`src/rtl/fusion_pkg.sv`:
```
// Shared definitions for the fusion-unit operand path: element width codes,
// word geometry and the width-code decode helpers.
package fusion_pkg;

  localparam int WORD_W = 32;
  localparam int GROUPS = 4;

  // Element width selector as held inside the packer
  typedef enum logic [1:0] {
    WC_2B = 2'd0,
    WC_4B = 2'd1,
    WC_8B = 2'd2
  } width_code_e;

  // Packer control states
  typedef enum logic [1:0] {
    ST_IDLE = 2'd0,
    ST_FILL = 2'd1,
    ST_HOLD = 2'd2
  } pack_state_e;

  // Raw 3-bit configuration code to width code; codes above 2 mean 8-bit
  function automatic width_code_e decode_width(input logic [2:0] code);
    case (code)
      3'd0:    return WC_2B;
      3'd1:    return WC_4B;
      default: return WC_8B;
    endcase
  endfunction

  // Element width W in bits
  function automatic logic [3:0] code_to_w(input width_code_e wc);
    case (wc)
      WC_2B:   return 4'd2;
      WC_4B:   return 4'd4;
      default: return 4'd8;
    endcase
  endfunction

  // Elements per word N = WORD_W / W
  function automatic logic [4:0] code_to_n(input width_code_e wc);
    case (wc)
      WC_2B:   return 5'd16;
      WC_4B:   return 5'd8;
      default: return 5'd4;
    endcase
  endfunction

endpackage

```
`src/rtl/elem_clamp.sv`:
```
// Reduces an 8-bit input element to the configured element width.
// Default build truncates to the low W bits; defining PACKER_SAT_EN
// saturates to the W-bit range (signed or unsigned) instead.
// Result is zero-extended to 8 bits so it can be OR-ed into a word.
module elem_clamp
  import fusion_pkg::*;
(
  input  logic [1:0] wcode,
  input  logic       is_signed,
  input  logic [7:0] din,
  output logic [7:0] dout
);

  width_code_e wcode_s;
  logic [3:0]  w_s;
  logic [7:0]  mask_s;

  assign wcode_s = width_code_e'(wcode);
  assign w_s     = code_to_w(wcode_s);
  assign mask_s  = 8'((9'd1 << w_s) - 9'd1);

`ifdef PACKER_SAT_EN

  // Saturate the element to the selected width's representable range
  always_comb begin
    dout = din & mask_s;
    if (is_signed) begin
      case (wcode_s)
        WC_2B: begin
          if ($signed(din) > 8'sd1)       dout = 8'h01;
          else if ($signed(din) < -8'sd2) dout = 8'h02;
          else                            dout = din & 8'h03;
        end
        WC_4B: begin
          if ($signed(din) > 8'sd7)       dout = 8'h07;
          else if ($signed(din) < -8'sd8) dout = 8'h08;
          else                            dout = din & 8'h0F;
        end
        WC_8B:   dout = din;
        default: dout = din;
      endcase
    end else begin
      case (wcode_s)
        WC_2B: begin
          if (din > 8'd3) dout = 8'h03;
          else            dout = din & 8'h03;
        end
        WC_4B: begin
          if (din > 8'd15) dout = 8'h0F;
          else             dout = din & 8'h0F;
        end
        WC_8B:   dout = din;
        default: dout = din;
      endcase
    end
  end

`else

  // Signedness does not matter when simply dropping the high bits
  logic unused_sign_s;
  assign unused_sign_s = is_signed;

  // Keep only the low W bits of the element
  always_comb begin
    dout = din & mask_s;
  end

`endif

endmodule

```
`src/rtl/operand_packer.sv`:
```
// Packs a stream of 2/4/8-bit elements LSB-first into 32-bit operand words
// for the fusion unit, with per-group sign flags and vector-end marking.
// Optional build macro: PACKER_SAT_EN (saturate instead of truncate).
module operand_packer
  import fusion_pkg::*;
(
  input  logic        clk,
  input  logic        nRST,
  input  logic [2:0]  cfg_bitwidth,
  input  logic        cfg_signed,
  input  logic        cfg_load,
  input  logic        in_valid,
  output logic        in_ready,
  input  logic [7:0]  in_data,
  input  logic        in_last,
  output logic        out_valid,
  input  logic        out_ready,
  output logic [31:0] out_word,
  output logic [3:0]  out_sign,
  output logic        out_last
);

  pack_state_e state_r;
  pack_state_e state_nxt_s;

  width_code_e wcode_r;
  width_code_e wcode_eff_s;
  logic        signed_r;
  logic        signed_eff_s;

  logic [4:0]  count_r;
  logic [31:0] data_r;

  logic [31:0] out_word_r;
  logic [3:0]  out_sign_r;
  logic        out_last_r;
  logic        out_valid_r;

  logic        accept_s;
  logic        fire_s;
  logic        close_s;
  logic [4:0]  count_inc_s;
  logic [4:0]  n_s;
  logic [4:0]  shamt_s;
  logic [7:0]  elem_s;
  logic [31:0] merged_s;

  // A load in IDLE takes effect for an element accepted in that same cycle
  always_comb begin
    if ((state_r == ST_IDLE) && cfg_load) begin
      wcode_eff_s  = decode_width(cfg_bitwidth);
      signed_eff_s = cfg_signed;
    end else begin
      wcode_eff_s  = wcode_r;
      signed_eff_s = signed_r;
    end
  end

  // In HOLD an element is only taken when the held word leaves the same cycle
  assign in_ready = nRST & ((state_r != ST_HOLD) | out_ready);
  assign accept_s = in_valid & in_ready;
  assign fire_s   = out_valid_r & out_ready;

  elem_clamp u_elem_clamp (
    .wcode     (wcode_eff_s),
    .is_signed (signed_eff_s),
    .din       (in_data),
    .dout      (elem_s)
  );

  // Bit offset of the current slot: count * W
  always_comb begin
    case (wcode_eff_s)
      WC_2B:   shamt_s = {count_r[3:0], 1'b0};
      WC_4B:   shamt_s = {count_r[2:0], 2'b00};
      WC_8B:   shamt_s = {count_r[1:0], 3'b000};
      default: shamt_s = {count_r[1:0], 3'b000};
    endcase
  end

  // The accumulator is always clear in HOLD, so a restart lands at slot 0
  assign merged_s    = data_r | ({24'd0, elem_s} << shamt_s);
  assign n_s         = code_to_n(wcode_eff_s);
  assign count_inc_s = count_r + 5'd1;
  assign close_s     = in_last | (count_inc_s == n_s);

  // Next-state decode
  always_comb begin
    state_nxt_s = state_r;
    case (state_r)
      ST_IDLE, ST_FILL: begin
        if (accept_s) begin
          state_nxt_s = close_s ? ST_HOLD : ST_FILL;
        end else begin
          state_nxt_s = state_r;
        end
      end
      ST_HOLD: begin
        if (accept_s) begin
          state_nxt_s = close_s ? ST_HOLD : ST_FILL;
        end else if (fire_s) begin
          state_nxt_s = ST_IDLE;
        end else begin
          state_nxt_s = ST_HOLD;
        end
      end
      default: state_nxt_s = ST_IDLE;
    endcase
  end

  // State register
  always_ff @(posedge clk) begin
    if (!nRST) begin
      state_r <= ST_IDLE;
    end else begin
      state_r <= state_nxt_s;
    end
  end

  // Configuration, accumulator and registered output word
  always_ff @(posedge clk) begin
    if (!nRST) begin
      wcode_r     <= WC_2B;
      signed_r    <= 1'b0;
      count_r     <= 5'd0;
      data_r      <= 32'd0;
      out_word_r  <= 32'd0;
      out_sign_r  <= 4'd0;
      out_last_r  <= 1'b0;
      out_valid_r <= 1'b0;
    end else begin
      wcode_r  <= wcode_eff_s;
      signed_r <= signed_eff_s;
      if (accept_s && close_s) begin
        out_word_r  <= merged_s;
        out_sign_r  <= {GROUPS{signed_eff_s}};
        out_last_r  <= in_last;
        out_valid_r <= 1'b1;
        data_r      <= 32'd0;
        count_r     <= 5'd0;
      end else if (accept_s) begin
        data_r  <= merged_s;
        count_r <= count_inc_s;
        if (fire_s) begin
          out_valid_r <= 1'b0;
        end else begin
          out_valid_r <= out_valid_r;
        end
      end else if (fire_s) begin
        out_valid_r <= 1'b0;
      end else begin
        out_valid_r <= out_valid_r;
      end
    end
  end

  assign out_valid = out_valid_r;
  assign out_word  = out_word_r;
  assign out_sign  = out_sign_r;
  assign out_last  = out_last_r;

endmodule
```
`config.mk`:
```
export PLATFORM = ihp-sg13g2
export DESIGN_NAME = operand_packer
export DESIGN_NICKNAME = d
export VERILOG_FILES = /design/src/rtl/fusion_pkg.sv /design/src/rtl/elem_clamp.sv /design/src/rtl/operand_packer.sv
export SDC_FILE = /design/constraint.sdc
export NUM_CORES = 1
export LEC_CHECK = 0
export BUFFER_PORTS_ARGS = -buffer_cell sg13g2_buf_4
export CAP_MARGIN = 20
export CORE_AREA = 18 18 137 140
export CTS_CLUSTER_SIZE = 8
export DETAILED_ROUTE_END_ITERATION = 8
export DIE_AREA = 0 0 155 158
export PLACE_DENSITY_LB_ADDON = 0.25
export SLEW_MARGIN = 20
export SYNTH_ARGS = -nofsm -noshare
export SYNTH_HDL_FRONTEND = slang
export SYNTH_SLANG_ARGS = --single-unit
```
`constraint.sdc`:
```
create_clock -name clk -period 1.5 [get_ports clk]
set_clock_uncertainty 0.1 [all_clocks]
set_input_delay 0.075 -clock clk [delete_from_list [all_inputs] [get_ports clk]]
set_output_delay 0.075 -clock clk [all_outputs]
set_load 0.03 [all_outputs]
```
==> impl_metrics.ini, run 1 <==
[power]
p_leak_nw = 341
powerDensity_mw_per_mm2 = 484
finalPower_w = 0.00497
ir_drop_mv = 7.26

[timing]
rsz0062_at_grt = yes
finalMaxSlewViolations = 0
tightest_slew_ps = 223
finalWorstSetupSlack_ps = -233
relSlewSlack_pct = 91.1
finalCritPeriodShare_pct = 116
max_freq_mhz = 577
hold_viol_final = 0
min_period_ps = 1730
setup_viol = 68
drv_fanout = 1

[synthesis]
synth_seq_cells = 77
synth_warnings = 1
yosysSeqAreaShare_pct = 52.1
synth_cell_types = 33
syn_inst = 419
avgSynthCellArea_um2 = 17.3
yosys-top-cells-area = dfrbpq_1 52%, a21oi_1 9.8%, a221oi_1 5.4%
synth_top_area_share_pct = 52.1
synth_top_cell_by_area = dfrbpq_1
netlist_area_mm2 = 0.00724

[critical_path]
worstPathCellList = nand2b_2, buf_1, o21ai_1, nand2_1, a221oi_1, or4_1, buf_2, nand3_1, buf_8, buf_8, nor2_1
critPathSlowestCell = dfrbpq_2
critPathRequiredTime_ps = 1610
path_buf_inv = 4
crit_arrival_ps = 1840
cp_common_cell = buf_8
worstSetupEndpointType = flip-flop
slowest_delay_ps = 200
cp_max_fo = 8
cp-start-kind = flip-flop
path_class = flip-flop to flip-flop
crit_family = simple AND/OR/NAND/NOR gates

[clocking]
clk_path_buf_depth = 2
cts_root_buf = buf_4
clock-sinks = 77
numCtsBuffers = 17
htree_num_levels = 4
insertion_delay_ps = 330
cts_tree = built
clk_pin_slew_ps = 40

[die]
num_rows = 32
die_h_um = 158
num_io_pins = 57
fp.dieW_um = 155
start_util_pct = 50.5
num_tap_cells = 0
dieArea_mm2 = 0.0245
fp.coreArea_mm2 = 0.0143

[final_layout]
fin_nets = 675
nFillCells = 623
antenna_cells = 0
finalInstanceArea_mm2 = 0.0103
layout_common_cells = 82 x buf_1, 77 x tiehi, 76 x dfrbpq_1
final_cells = 670
layout_commonest_cell = buf_1
seq_area_mm2 = 0.00377
final_layout_size_suffix_gt1_share_pct = 25.4
multi_input_area_mm2 = 0.00309
final_util_pct = 71.5
area_growth_pct = 41.8

[placed_design]
dp.cells = 617
portBuffers = 56
gp_congestion = 0.490
hpwlAfterDp_um = 12200
dpl_cell_area_mm2 = 0.00925

[status]
run_status = finished, violations left
violations = fanout limit, setup timing

[grt]
grt_pass1_vias = 3913
antenna_found_initial = 0
track_usage_pct = 9.38
grt_pass1_wl_um = 25700
grt-ovfl-total = 0
grt_max_degree = 17

[flow_run]
maxCapViolCount = 0

[drt]
routed_wl_um = 16100
ant_nets = 0
via_per_inst = 5.80
drt_iter0_drc = 362
dr.pass1.iters = 4
route.metal4.wl_um = 770
drc = 0
detail_route.wl_per_cell_um = 24.1
wl_metal2_um = 8790
dr_total_vias = 3884
dr_wl_metal3_um = 6520

[worst_hold_path]
worstHoldPathType = primary input to flip-flop
synth_stat cells (all sizes together):
library cell / number
and3: 2
nand2: 35
a221oi: 27
a22oi: 2
xnor2: 1
or3: 4
a21oi: 78
nand4: 6
dfrbpq: 77
nand2b: 5
nor3: 7
tiehi: 1
mux2: 11
nor2b: 2
nand3: 10
nor4: 4
and4: 1
nor2: 54
or2: 2
inv: 9
or4: 3
buf: 34
and2: 20
a21o: 13
o21ai: 11
final timing paths:
| check | endpoint | depth (start not counted) | startpoint | slack (ps) |
|---|---|---|---|---|
| worst max-delay path | data_r[2] | 11 | state_r[0] | -230 |
| worst min-delay path | wcode_r[0] | 5 | cfg_bitwidth[1] | 60 |
| worst max register to register | data_r[2] | 11 | state_r[0] | -230 |
| worst min register to register | data_r[2] | 2 | data_r[2] | 190 |
flip-flops by register name (all words and copies together) (netlist names):
name and flops:
data_r 32, out_word 32, count_r 5, state_r 2
wcode_r 2, out_last 1, out_sign 1, out_valid 1
signed_r 1
metrics by stage:
stage               TNS, ps  setup WS, ps  hold WS (ps)
finish               -13140          -233          58.6
global route         -19500          -332          54.7
CTS                   -7190          -136          42.8
detailed placement    -7590          -171           175
global placement      -3850          -102           166
floorplan             -4530          -103          93.3
layer usage:
layer | global-route usage [%] | vias up | part of all wire, %
Metal4 | 0.0964 | 5 | 4.8
Metal1 | - | 1975 | -
Metal2 | 25.7 | 1781 | 55
Metal3 | 13.4 | 123 | 40
Metal5 | 0 | - | 0.25
worst reg2reg max path: cells and delay by family (launching register included):
kind	cells	stage delay (ps)
AOI/OAI and AO/OA	2	270
buffers and inverters	4	430
DFF	1	200
and+or+nand+nor	5	630
cell type report:
| type | instances | share of cell area (%) |
|---|---|---|
| Tie cell | 77 | 5.45 |
| Clock inverter | 3 | 0.159 |
| Inverter | 9 | 0.478 |
| Sequential cell | 77 | 36.8 |
| Clock buffer | 29 | 4.67 |
| Multi-Input combinational cell | 298 | 30.1 |
| Timing Repair Buffer | 177 | 22.3 |
cells by family after synthesis:
kind of cell           synth area share, %
other                                0.100
AND/OR/NAND/NOR                       20.0
multiplexers                          2.76
AO/OA/AOI/OAI                         19.2
buffers and inverters                 5.67
XOR/XNOR                             0.201
flip-flops                            52.1
report_power, final:
group / switching [W] / internal (W)
logic: 0.000314 / 0.000277
registers: 0.0000287 / 0.00287
clock network: 0.000578 / 0.000899
total: 0.000920 / 0.00404
timing repair:
item                                    CTS  global route
gates resized for setup                  24            15
pin swaps                                22            24
hold buffers                              5             0
setup buffers                             9            10
endpoints found under the setup margin   67            70
hold endpoints to repair                 13             0
(Power assumes the default switching activity.)
==> run 2, diff against run 1 <==
CORE_AREA = 18 18 134 137   (was 18 18 137 140)
DIE_AREA = 0 0 152 155   (was 0 0 155 158)
clock period = 2.05 ns   (was 1.5 ns; I/O delays follow)
==> impl_metrics.ini, run 2 (synthesized netlist as in run 1, its figures left out) <==
[final_layout]
area_growth_pct = 25.5
nFillCells = 653
antenna_cells = 0
final_layout_size_suffix_gt1_share_pct = 19.8
layout_commonest_cell = a21oi_1
seq_area_mm2 = 0.00377
layout_common_cells = 78 x a21oi_1, 77 x dfrbpq_1, 77 x tiehi
finalInstanceArea_mm2 = 0.00908
fin_nets = 603
multi_input_area_mm2 = 0.00305

[grt]
grt_pass1_vias = 3480
grt_pass1_wl_um = 23500
antenna_found_initial = 0
grt_max_degree = 17
track_usage_pct = 8.86
grt-ovfl-total = 0

[die]
num_io_pins = 57
num_tap_cells = 0
fp.coreArea_mm2 = 0.0136
die_h_um = 155
dieArea_mm2 = 0.0236
num_rows = 31
start_util_pct = 53.4
fp.dieW_um = 152

[critical_path]
startpoint = state_r[0]
ff2ff_path_depth = 9
r2r-end = out_word[21]
critPathSlowestCell = or4_1
critPathRequiredTime_ps = 2150
r2r-start = state_r[0]
slowest_delay_ps = 290
worstSetupEndpointType = flip-flop
cp-start-kind = flip-flop
crit_arrival_ps = 1950
regToRegSetupSlack_ps = 200
path_class = flip-flop to flip-flop
worstPathCellList = nand2b_2, or4_1, nand2_2, nor3_2, or4_1, buf_1, buf_1, a221oi_1, a21oi_1
cp_max_fo = 8

[drt]
dr.pass1.iters = 4
dr_total_vias = 3520
detail_route.wl_per_cell_um = 25.1
via_per_inst = 6.01
routed_wl_um = 14700
drt_iter0_drc = 288
drc = 0
ant_nets = 0

[timing]
finalCritPeriodShare_pct = 90.2
drv_fanout = 1
finalMaxSlewViolations = 0
setup_tns_ps = 0
relSlewSlack_pct = 88.2
hold_viol_final = 0
tightest_slew_ps = 296
setup_viol = 0
min_period_ps = 1850
max_freq_mhz = 541
rsz0062_at_grt = no

[worst_hold_path]
worstHoldPathType = primary input to flip-flop
min_from = cfg_load
min_path_cells = 5
hold_end = signed_r

[clocking]
cts_root_buf = buf_4
cts_resized = 0
numCtsBuffers = 17
clk_pin_slew_ps = 30
clock-sinks = 77
clk_path_buf_depth = 2
insertion_delay_ps = 330
cts_tree = built
htree_num_levels = 4

[placed_design]
portBuffers = 56
hpwlAfterDp_um = 11700
gp_congestion = 0.489
dpl_cell_area_mm2 = 0.00859

[status]
run_status = finished, violations left
violations = fanout limit

[power]
seqPwrFrac_pct = 61.9
powerDensity_mw_per_mm2 = 377
netSwitchingFraction_pct = 17.8
ir_drop_mv = 5.40
power_frac_comb_pct = 9.7
intPower_w = 0.00282
power_frac_clock_pct = 28.4
p_leak_nw = 338
switchingPower_w = 0.000609

[flow_run]
maxCapViolCount = 0
## run 2: cell type report
cell class / instances / share of cell area, %
clock inverter: 3 / 0.180
multi-input combinational: 298 / 33.5
timing repair buffer: 105 / 13.7
clock buffer: 17 / 4.31
tie: 77 / 6.15
inverter: 9 / 0.539
sequential: 77 / 41.5
## run 2: routing by layer
| metal | part of all wire [%] | vias to the layer above | routed length, um | track usage [%] |
|---|---|---|---|---|
| Metal5 | 0.42 | - | 62 | 0 |
| Metal4 | 5.9 | 8 | 864 | 0.158 |
| Metal3 | 42 | 134 | 6130 | 13.0 |
| Metal2 | 52 | 1568 | 7660 | 23.8 |
| Metal1 | - | 1810 | - | - |
## run 2: how the worst max path moves through the flow
stage	end	slack (ps)	depth (start not counted)
3_3_place_gp	data_r[14]	240	8
4_1_cts	data_r[16]	160	8
5_1_grt	out_word[18]	40	9
3_5_place_dp	data_r[16]	170	8
6_report	out_word[21]	200	9
2_1_floorplan	out_word[15]	380	9
## run 2: metrics by stage
stage / std cells / hold slack (ps) / utilization, % / setup slack, ps / power [W]
after floorplan: 495 / 120 / - / 378 / 0.00234
after global placement: 561 / 175 / 63.4 / 239 / 0.00246
after detailed placement: 561 / 177 / 63.4 / 175 / 0.00247
after CTS: 585 / 17.9 / 66.9 / 162 / 0.00345
after global routing: 586 / 31.5 / 67.0 / 38.1 / 0.00355
final: 586 / 41.1 / 67.0 / 200 / 0.00343
## run 2: repair_timing
action / in CTS / in global routing
setup buffers: 0 / 1
setup endpoints to repair: 0 / 27
endpoints found under the hold margin: 10 / 0
hold buffers: 4 / 0
## run 2: worst max-delay path, delay by kind of cell, from the launching register on
| kind | cells | cell delay [ps] |
|---|---|---|
| AO/OA/AOI/OAI | 2 | 240 |
| buffers and inverters | 2 | 310 |
| flip-flops | 1 | 220 |
| AND/OR/NAND/NOR | 5 | 860 |
## run 2: power groups by stage
stage	Combinational [W]	Clock (W)	Sequential [W]
4_1_cts	0.000330	0.00100	0.00212
3_5_place_dp	0.000323	0	0.00214
2_1_floorplan	0.000168	0	0.00217
6_report	0.000332	0.000974	0.00212
3_3_place_gp	0.000319	0	0.00214
5_1_grt	0.000365	0.00106	0.00213
==> run 3, diff against run 2 <==
BUFFER_PORTS_ARGS = -buffer_cell sg13g2_buf_2   (was -buffer_cell sg13g2_buf_4)
==> impl_metrics.ini, run 3 (synthesized netlist as in run 1, its figures left out) <==
[grt]
grt_max_degree = 17
grt_pass1_wl_um = 22700
track_usage_pct = 8.57
grt-ovfl-total = 0
grt_pass1_vias = 3516
antenna_found_initial = 0

[drt]
dr_total_vias = 3496
drt_iter0_drc = 244
detail_route.wl_per_cell_um = 24.5
dr.pass1.iters = 5
ant_nets = 0
drc = 0
via_per_inst = 5.96
routed_wl_um = 14400

[worst_hold_path]
min_path_cells = 4
worstHoldPathType = primary input to flip-flop

[timing]
max_freq_mhz = 518
tightest_slew_ps = 322
setup_viol = 0
setup_tns_ps = 0
drv_fanout = 1
hold_viol_final = 0
whs_ps = 34.4
finalMaxSlewViolations = 0
relSlewSlack_pct = 87.1
rsz0062_at_grt = no
finalCritPeriodShare_pct = 94.2
min_period_ps = 1930

[clocking]
cts_tree = built
clk_pin_slew_ps = 30
clock-sinks = 77
insertion_delay_ps = 330
htree_num_levels = 4
clk_path_buf_depth = 2
numCtsBuffers = 17
cts_root_buf = buf_4

[power]
seqPwrFrac_pct = 62.3
power_frac_clock_pct = 28.9
netSwitchingFraction_pct = 18.0
finalPower_w = 0.00340
p_leak_nw = 344
powerDensity_mw_per_mm2 = 389
intPower_w = 0.00279
switchingPower_w = 0.000613
power_frac_comb_pct = 8.9
ir_drop_mv = 3.80

[final_layout]
nFillCells = 702
final_layout_size_suffix_gt1_share_pct = 19.9
layout_commonest_cell = a21oi_1
antenna_cells = 0
fin_nets = 604
area_growth_pct = 21.0
layout_common_cells = 78 x a21oi_1, 77 x dfrbpq_1, 77 x tiehi

[critical_path]
worstSetupEndpointType = flip-flop
cp-start-kind = flip-flop
r2r-start = state_r[0]
path_class = flip-flop to flip-flop
crit_end = out_word[18]
worstPathCellList = nand2b_2, or4_1, nand2_2, nor3_2, or4_1, buf_1, buf_1, a221oi_1, a21oi_1
critPathSlowestCell = or4_1
crit_arrival_ps = 2040
r2r-end = out_word[18]
critPathRequiredTime_ps = 2160
ff2ff_path_depth = 9
cp_max_fo = 8
regToRegSetupSlack_ps = 120
slowest_delay_ps = 300
startpoint = state_r[0]

[die]
num_rows = 31
die_h_um = 155
num_io_pins = 57
start_util_pct = 53.4
num_tap_cells = 0
dieArea_mm2 = 0.0236
fp.dieW_um = 152
fp.coreArea_mm2 = 0.0136

[status]
violations = fanout limit
run_status = finished, violations left

[placed_design]
gp_congestion = 0.500
portBuffers = 56
hpwlAfterDp_um = 11300

[flow_run]
maxCapViolCount = 0
[run 3: changes by cell type in the layout (fill, tap and decap cells not counted)]
cell / previous run / this run
buf_2: 3 / 62
buf_4: 60 / 2
buf_1: 38 / 40
and2_1: 20 / 19
and2_2: 0 / 1
buf_8: 17 / 16
dlygate4sd3_1: 4 / 3
[run 3: how the worst min path moves through the flow]
stage	to	startpoint	slack, ps
final	wcode_r[0]	cfg_bitwidth[0]	30
after global routing	wcode_r[0]	cfg_bitwidth[0]	30
after CTS	wcode_r[0]	cfg_bitwidth[0]	10
after detailed placement	data_r[0]	data_r[0]	180
after global placement	data_r[0]	data_r[0]	170
after floorplan	signed_r	cfg_signed	120
[run 3: critical path: cells and delay by family, from the launching register on]
family	cells	cell delay (ps)
buffers and inverters	2	300
DFF	1	230
and+or+nand+nor	5	930
AOI/OAI and AO/OA	2	250
[run 3: timing repair]
item | CTS | global route
setup buffers | 0 | 2
setup endpoints to repair | 0 | 28
gates resized for setup | 0 | 1
hold endpoints to repair | 8 | 0
hold buffers | 3 | 0
[run 3: through the flow]
step	utilization [%]	instances	area (um2)	setup WS [ps]
final	64.6	587	8750	119
after global routing	64.6	587	8750	23.7
after CTS	64.4	585	8730	99.1
after detailed placement	61.0	562	8280	124
after global placement	61.0	562	8280	188
after floorplan	-	495	7790	378
[run 3: power by group through the flow]
stage	combinational, W	sequential [W]	clock (W)
after floorplan	0.000168	0.00217	0
after global placement	0.000291	0.00214	0
after detailed placement	0.000294	0.00214	0
after CTS	0.000299	0.00212	0.00100
after global routing	0.000333	0.00212	0.00107
final	0.000303	0.00212	0.000982
[run 3: cell type report]
type	count	area [um2]	area share, %
sequential	77	3770	43.1
multi-input combinational	298	3050	34.8
timing repair buffer	106	916	10.5
tie	77	559	6.38
clock buffer	17	392	4.48
inverter	9	49.0	0.560
clock inverter	3	16.3	0.187
[run 3: routing by layer]
metal | routed length, um | up-vias | track usage (%) | part of all wire, %
Metal1 | - | 1807 | - | -
Metal2 | 7730 | 1576 | 22.6 | 54
Metal3 | 6080 | 109 | 12.8 | 42
Metal4 | 562 | 4 | 0.198 | 3.9
Metal5 | 26 | - | 0 | 0.18
